==> config.mk <==
export PLATFORM = ihp-sg13g2
export DESIGN_NAME = multiplier_core
export DESIGN_NICKNAME = d
export VERILOG_FILES = /design/src/rtl/multiplier_pkg.sv /design/src/rtl/full_adder.sv /design/src/rtl/multiplier_core.sv
export SDC_FILE = /design/constraint.sdc
export NUM_CORES = 1
export LEC_CHECK = 0
export BUFFER_PORTS_ARGS = -buffer_cell sg13g2_buf_2
export CAP_MARGIN = 20
export CORE_AREA = 20 20 83 86
export CTS_CLUSTER_DIAMETER = 200
export CTS_CLUSTER_SIZE = 5
export DETAILED_ROUTE_END_ITERATION = 16
export DIE_AREA = 0 0 103 106
export GPL_ROUTABILITY_DRIVEN = 0
export RECOVER_POWER = 25
export SLEW_MARGIN = 0
export SYNTH_ARGS = -nofsm -noshare
export SYNTH_HDL_FRONTEND = slang
export SYNTH_HIERARCHICAL = 1
export SYNTH_SLANG_ARGS = --single-unit
export TNS_END_PERCENT = 10
==> constraint.sdc <==
create_clock -name clk -period 0.9 [get_ports clk]
set_input_delay 0.045 -clock clk [delete_from_list [all_inputs] [get_ports clk]]
set_output_delay 0.045 -clock clk [all_outputs]
set_load 0.05 [all_outputs]
==> src/rtl/multiplier_pkg.sv <==
// Shared constants for the array multiplier: default operand width and product width.
package multiplier_pkg;

  localparam int DEFAULT_WIDTH = 2;

  function automatic int prod_width(input int w);
    return w + w;
  endfunction

endpackage

==> src/rtl/full_adder.sv <==
// One-bit full adder cell, replicated by multiplier_core to build its adder array.
module full_adder (
  input  logic a,
  input  logic b,
  input  logic cin,
  output logic sum,
  output logic cout
);

  assign sum  = a ^ b ^ cin;
  assign cout = (a & b) | (a & cin) | (b & cin);

endmodule

==> src/rtl/multiplier_core.sv <==
// Registered array multiplier: AND-gate partial products summed by rows of full adders.
// Define MULT_SIGNED_EN for two's-complement operands using Baugh-Wooley correction.
module multiplier_core
  import multiplier_pkg::*;
#(
  parameter int WIDTH = DEFAULT_WIDTH
) (
  input  logic                         clk,
  input  logic                         rst_n,
  input  logic [WIDTH-1:0]             A,
  input  logic [WIDTH-1:0]             B,
  input  logic                         in_valid,
  output logic [prod_width(WIDTH)-1:0] P,
  output logic                         out_valid
);

  localparam int PW = prod_width(WIDTH);
`ifdef MULT_SIGNED_EN
  // Extra row carries the Baugh-Wooley constant (1 at bit WIDTH and bit PW-1).
  localparam int NROWS = WIDTH + 1;
`else
  localparam int NROWS = WIDTH;
`endif

  wire logic [PW-1:0] row [NROWS];
  wire logic [PW-1:0] acc [NROWS];
  wire logic [PW:0]   cy  [1:NROWS-1];
  wire logic [NROWS-1:1] unused_top_carry;

  logic [PW-1:0] p_q, p_d;
  logic          out_valid_q, out_valid_d;

  genvar gi, gj, gr, gb;
  generate
    for (gi = 0; gi < WIDTH; gi++) begin : g_pp_row
      for (gj = 0; gj < PW; gj++) begin : g_pp_bit
        if (gj >= gi && gj < gi + WIDTH) begin : g_active
`ifdef MULT_SIGNED_EN
          if ((gi == WIDTH - 1) != (gj - gi == WIDTH - 1)) begin : g_inv
            assign row[gi][gj] = ~(A[gj-gi] & B[gi]);
          end else begin : g_pos
            assign row[gi][gj] = A[gj-gi] & B[gi];
          end
`else
          assign row[gi][gj] = A[gj-gi] & B[gi];
`endif
        end else begin : g_zero
          assign row[gi][gj] = 1'b0;
        end
      end
    end

`ifdef MULT_SIGNED_EN
    assign row[WIDTH] = (PW'(1) << WIDTH) | (PW'(1) << (PW - 1));
`endif

    assign acc[0] = row[0];

    // Each adder row folds one more partial-product row into the running sum;
    // the product always fits in PW bits, so the final carry is dropped.
    for (gr = 1; gr < NROWS; gr++) begin : g_add_row
      assign cy[gr][0] = 1'b0;
      for (gb = 0; gb < PW; gb++) begin : g_add_bit
        full_adder u_fa (
          .a   (acc[gr-1][gb]),
          .b   (row[gr][gb]),
          .cin (cy[gr][gb]),
          .sum (acc[gr][gb]),
          .cout(cy[gr][gb+1])
        );
      end
      assign unused_top_carry[gr] = cy[gr][PW];
    end
  endgenerate

  always_comb begin
    p_d         = p_q;
    out_valid_d = 1'b0;
    if (in_valid) begin
      p_d         = acc[NROWS-1];
      out_valid_d = 1'b1;
    end
  end

  always_ff @(posedge clk or negedge rst_n) begin
    if (!rst_n) begin
      p_q         <= '0;
      out_valid_q <= 1'b0;
    end else begin
      p_q         <= p_d;
      out_valid_q <= out_valid_d;
    end
  end

  assign P         = p_q;
  assign out_valid = out_valid_q;

endmodule

# == Yosys cells after proc, flatten, opt, wreduce, memory -nomap -nowiden ==
# Cells that the tools add are included.
# totals
regBits,5
in_bits,7
out_inout_bits,5
wordCells,11
# classes
muxes,1
bitwise,8
# ops
cell,n
AND 1 bit,6
XOR 1 bit,2
2-to-1 mux 1 bit,1

# == Depth between registers and ports, before layout ==
# Gate-level depths: netlist of the first run.
# depth
depth_word,3
depth_mapped,10
mapped_depth_nobuf,10

# == Cells and area by module ==
# The synthesis of the first run kept the hierarchy.
# modules_own_cells
mod,instances,cells_each,area_per_inst_um2
multiplier_core,1,14,361.1
full_adder,4,5,52.6

# == Worst setup path before layout of the first run ==
# Ideal clock, no wire load.
# synth_path
kind,input to register
startpoint,input A[0]
endpoint,register p_q[3] (netlist: P[3])
arrival_ns,0.748
required_ns,0.782
slack_ns,0.033
cell_stages,8
n_path_buf,0
path_cell_list,and2_1 nor2_1 nor2_1 a21oi_1 nor2_1 xnor2_1 xnor2_1 mux2_1
# synth_rtl
element,line,text
from (decl),multiplier_core.sv:10,"input logic [WIDTH-1:0] A,"
to (signal assigned),multiplier_core.sv:90,p_q <= p_d;
to (decl),multiplier_core.sv:30,"logic [PW-1:0] p_q, p_d;"

==> results of run 1 <==
-- path summary, 6_finish.rpt --
check / startpoint / endpoint / cells past startpoint
worst max-delay path: A[0] / P[3] / 9
worst min-delay path: in_valid / out_valid / 1
worst max register to register: P[2] / P[2] / 1
worst min register to register: P[0] / P[0] / 1
max in group asynchronous: rst_n / P[1] / 1
min in group asynchronous: rst_n / P[3] / 1
-- through the flow --
step	hold slack, ns	cells
after floorplan	0.07723	40
after global placement	0.1826	54
after detailed placement	0.1883	54
after CTS	0.03758	58
after global routing	0.07164	58
final	0.06700	58
-- sequential cells by signal, indices dropped and copies added (netlist names) --
| register | cells |
|---|---|
| P | 4 |
| out_valid | 1 |
-- area by class of cell --
type | instances | area, µm² | share of cell area, %
Multi-Input combinational cell | 25 | 295.7 | 38.72
Timing Repair Buffer | 14 | 117.9 | 15.44
Clock buffer | 3 | 27.22 | 3.563
Sequential cell | 5 | 244.9 | 32.07
Tie cell | 10 | 72.58 | 9.501
Clock inverter | 1 | 5.443 | 0.7126
-- metal layers --
layer	part of all wire [%]	GRT usage, %	up-vias
Metal1	-	-	148
Metal2	44	2.667	89
Metal3	56	2.535	0
Metal4	0	0	0
Metal5	0	0	-
-- cell usage in the layout, fill, tap and decap left out --
cell type / instances
inv_1: 1
mux2_1: 4
buf_2: 12
xnor2_1: 8
and2_1: 4
nor2_1: 6
tielo: 10
a21oi_1: 3
dfrbpq_1: 5
buf_1: 5
-- power groups by stage --
stage | clock, µW | combinational [µW] | sequential, µW
3_3_place_gp | 0 | 182 | 361
3_5_place_dp | 0 | 184 | 361
6_report | 125 | 181 | 357
2_1_floorplan | 0 | 62.8 | 425
4_1_cts | 125 | 184 | 358
5_1_grt | 141 | 194 | 361
==> flow_summary.toml, run 1 <==
[routing]
ant_nets = 0
wl_metal2_um = 416
drc = 0
drt_iter0_drc = 11
vias_per_cell = 4.086
routedWlPerCell_um = 16.38
via_count = 237
route.metal3.wl_um = 534
wirelength_um = 950
route.metal4.wl_um = 0
first_pass_iters = 2

[die]
core-area_um2 = 3774
die_h_um = 106
die_area_um2 = 10920
n_tap_cell = 0
rows = 16
initial_core_util_pct = 14.52
die_w_um = 103
ioPinCount = 12

[setup_path]
cp.buffers_inverters = 1
startpoint_type = "input pin"
cp-end-kind = "flop"
regToRegSetupSlack_ns = 0.50
path_class = "in -> reg"
crit_path_frequent_cell = "nor2_1"
crit_required_ns = 0.93
max_stage_delay_ns = 0.10
path_delay_family = "simple AND/OR/NAND/NOR gates"
critical_path_arrival_ns = 0.78
crit_chain = "buf_2 -> and2_1 -> nor2_1 -> nor2_1 -> a21oi_1 -> nor2_1 -> xnor2_1 -> xnor2_1 -> mux2_1"
path_max_fanout = 3
crit_path_top_delay_cell = "nor2_1"

[cells_and_area]
syn_to_final_growth_pct = 39.40
diodes = 0
stdcell_area_um2 = 763.9
fin_util_pct = 20.24
fillerInstances = 275
nets = 66
drive_gt1_share_pct = 20.69

[global_route]
antenna_found_initial = 0
grt_max_degree = 6
grt_pass1_wl_um = 1425
grt_util_all_layers_pct = 1.300
grt-ovfl-total = 0
first_global_vias = 254

[yosys]
syn_area_per_cell_um2 = 17.68
synthCells = 31
yosys_warnings = 7
netlist_area_um2 = 547.9

[timing]
fmax_ghz = 1.340
drv_slew = 0
min_period_ns = 0.7463
drv_fanout = 0
relSlewSlack_pct = 94.81
hold_viol = 0
layout_setup_ws_ns = 0.1537
skew_ns = 0
rsz0062_at_grt = "no"
setup_viol = 0
tightest_slew_ns = 0.1302
finalSetupTns_ns = 0
min_period_over_period_pct = 82.92

[clocking]
clock_sinks = 5
clkTransAtPathRegs_ns = 0.04
cts_buffers = 3
cts_buffer_depth = 2
cts_tree = "built"
insertion_delay_ns = 0.14
postCtsSetupBuffers = 0
cts.repair.resized = 0
cts-hold-fix-buffers = 0
htreeDepth = 1
cts-root-buf = "buf_2"

[power]
finalPower_uw = 662.6
power.leakage_uw = 0.1897
sw_frac_of_total_pct = 26.74
p_int_uw = 485.2
pwr-share-clk_pct = 18.8
p_seq_share_pct = 53.9
power_density_nw_per_um2 = 867.5
share_comb_of_total_power_pct = 27.3
vdd_drop_max_v = 0.001655
switching_power_uw = 177.2

[hold_path]
min_path_type = "in -> reg"

[placement]
place_area_um2 = 734.8
portBuffers = 11
dp_slack_ns = 0.001494

[outcome]
status = "complete, no violations"

[flow_run]
maxCapViolations = 0
Note: power is estimated with default switching activity, not from simulation.
==> inputs of run 2 (changes only) <==
Clock period 0.9 ns to 0.8 ns, I/O delays scaled along.
==> run 2 against run 1 <==
Setup slack lost 0.045 ns. Non-clock buffer count grew 3. Register-to-register slack lost 0.10 ns. Total power rose by 13%. Critical path type unchanged.
==> flow_summary.toml, run 2 (same netlist as run 1, synthesis figures left out) <==
[setup_path]
path_max_fanout = 3
rr_worst_depth = 1
regToRegSetupSlack_ns = 0.40
startpoint_type = "input pin"
crit_required_ns = 0.83
critical_path_arrival_ns = 0.72
path_class = "in -> reg"
timing.rr.end = "P[2]"
cp-end-kind = "flop"
reg2reg_from = "P[2]"

[routing]
ant_nets = 0
vias_per_cell = 3.984
wirelength_um = 957
first_pass_iters = 2
drt_iter0_drc = 11
drc = 0
via_count = 243
routedWlPerCell_um = 15.69

[power]
sw_frac_of_total_pct = 26.70
p_int_uw = 549.0
p_seq_share_pct = 53.6
power_density_nw_per_um2 = 944.9
pwr-share-clk_pct = 18.5
power.leakage_uw = 0.1871
switching_power_uw = 200.1
share_comb_of_total_power_pct = 27.8
finalPower_uw = 749.2
vdd_drop_max_v = 0.001275

[placement]
dp_slack_ns = -0.04375
hpwl_um = 840.6
portBuffers = 11
place_inst = 57
place_area_um2 = 760.2

[clocking]
cts-hold-fix-buffers = 0
cts_tree = "built"
cts_buffers = 3
cts_buffer_depth = 2
clock_sinks = 5
htreeDepth = 1
clkTransAtPathRegs_ns = 0.04
insertion_delay_ns = 0.14
cts-root-buf = "buf_2"

[timing]
layout_setup_ws_ns = 0.1087
drv_slew = 0
min_period_ns = 0.6913
drv_fanout = 0
skew_ns = 0
setup_viol = 0
min_period_over_period_pct = 86.41
fmax_ghz = 1.447
relSlewSlack_pct = 94.35
tightest_slew_ns = 0.1416
rsz0062_at_grt = "no"
hold_viol = 0

[cells_and_area]
layout_commonest_cell = "buf_2"
layout_common_cells = "buf_2 (12), tielo (10), xnor2_1 (8), buf_1 (8), dfrbpq_1 (5)"
finalNonFillerCells = 61
nets = 69
stdcell_area_um2 = 792.9
largest_register_ffs = 4
fin_util_pct = 21.01
diodes = 0
syn_to_final_growth_pct = 44.70
drive_gt1_share_pct = 22.95

[global_route]
grt_pass1_wl_um = 1569
first_global_vias = 271
grt_util_all_layers_pct = 1.406
grt-ovfl-total = 0
grt_max_degree = 6
antenna_found_initial = 0

[die]
ioPinCount = 12
n_tap_cell = 0
core-area_um2 = 3774
rows = 16
die_h_um = 106
die_w_um = 103
die_area_um2 = 10920
initial_core_util_pct = 14.52

[hold_path]
min_path_type = "in -> reg"
worstHoldStart = "in_valid"
hold_path_end = "out_valid"
min_path_cells = 1

[outcome]
status = "complete, no violations"

[flow_run]
maxCapViolations = 0
-- run 2: timing repair --
item | CTS | global route
setup endpoints to repair | 0 | 1
gates resized for setup | 0 | 1
hold endpoints to repair | 0 | 0
setup buffers | 0 | 0
-- run 2: cell type report --
class                      instances  area [µm²]
fill                             282        2981
multi-input combinational         25       303.0
sequential                         5       244.9
timing repair buffer              17       139.7
tie                               10       72.58
clock buffer                       3       27.22
clock inverter                     1       5.443
-- run 2: through the flow --
| stage | hold WS [ns] | TNS [ns] |
|---|---|---|
| final | 0.05578 | 0 |
| after global routing | 0.05950 | 0 |
| after CTS | 0.02709 | 0 |
| after detailed placement | 0.1764 | -0.05278 |
| after global placement | 0.1754 | -0.03055 |
| after floorplan | 0.07223 | 0 |
-- run 2: worst max path at each step --
stage | to | from | cells past startpoint | slack [ns]
final | P[3] | A[0] | 9 | 0.11
after global placement | P[3] | B[0] | 9 | -0.03
after floorplan | P[3] | A[0] | 8 | 0.03
after detailed placement | P[3] | A[0] | 9 | -0.04
after CTS | P[3] | A[0] | 9 | 0.11
after global routing | P[3] | B[0] | 9 | 0.02
-- run 2: worst max-delay path: stages --
cell	delay (ns)
buf_2	0.06
and2_1	0.08
nor2_1	0.08
nor2_2	0.06
nor2_1	0.08
nor2_2	0.05
xnor2_1	0.09
xnor2_1	0.07
mux2_1	0.11
-- run 2: power groups by stage --
stage               Sequential (µW)  Combinational, µW  Clock [µW]
floorplan                       479               71.9           0
global placement                406                209           0
detailed placement              407                212           0
CTS                             404                212         140
global route                    408                228         161
finish                          402                209         139
-- run 2: per-layer routing --
layer   up-vias  part of all wire, %  global-route usage (%)  routed length [µm]
Metal3        0                   54                   2.633                 520
Metal5        -                    0                       0                   0
Metal2       89                   46                   3.034                 436
Metal4        0                    0                       0                   0
Metal1      154                    -                       -                   -
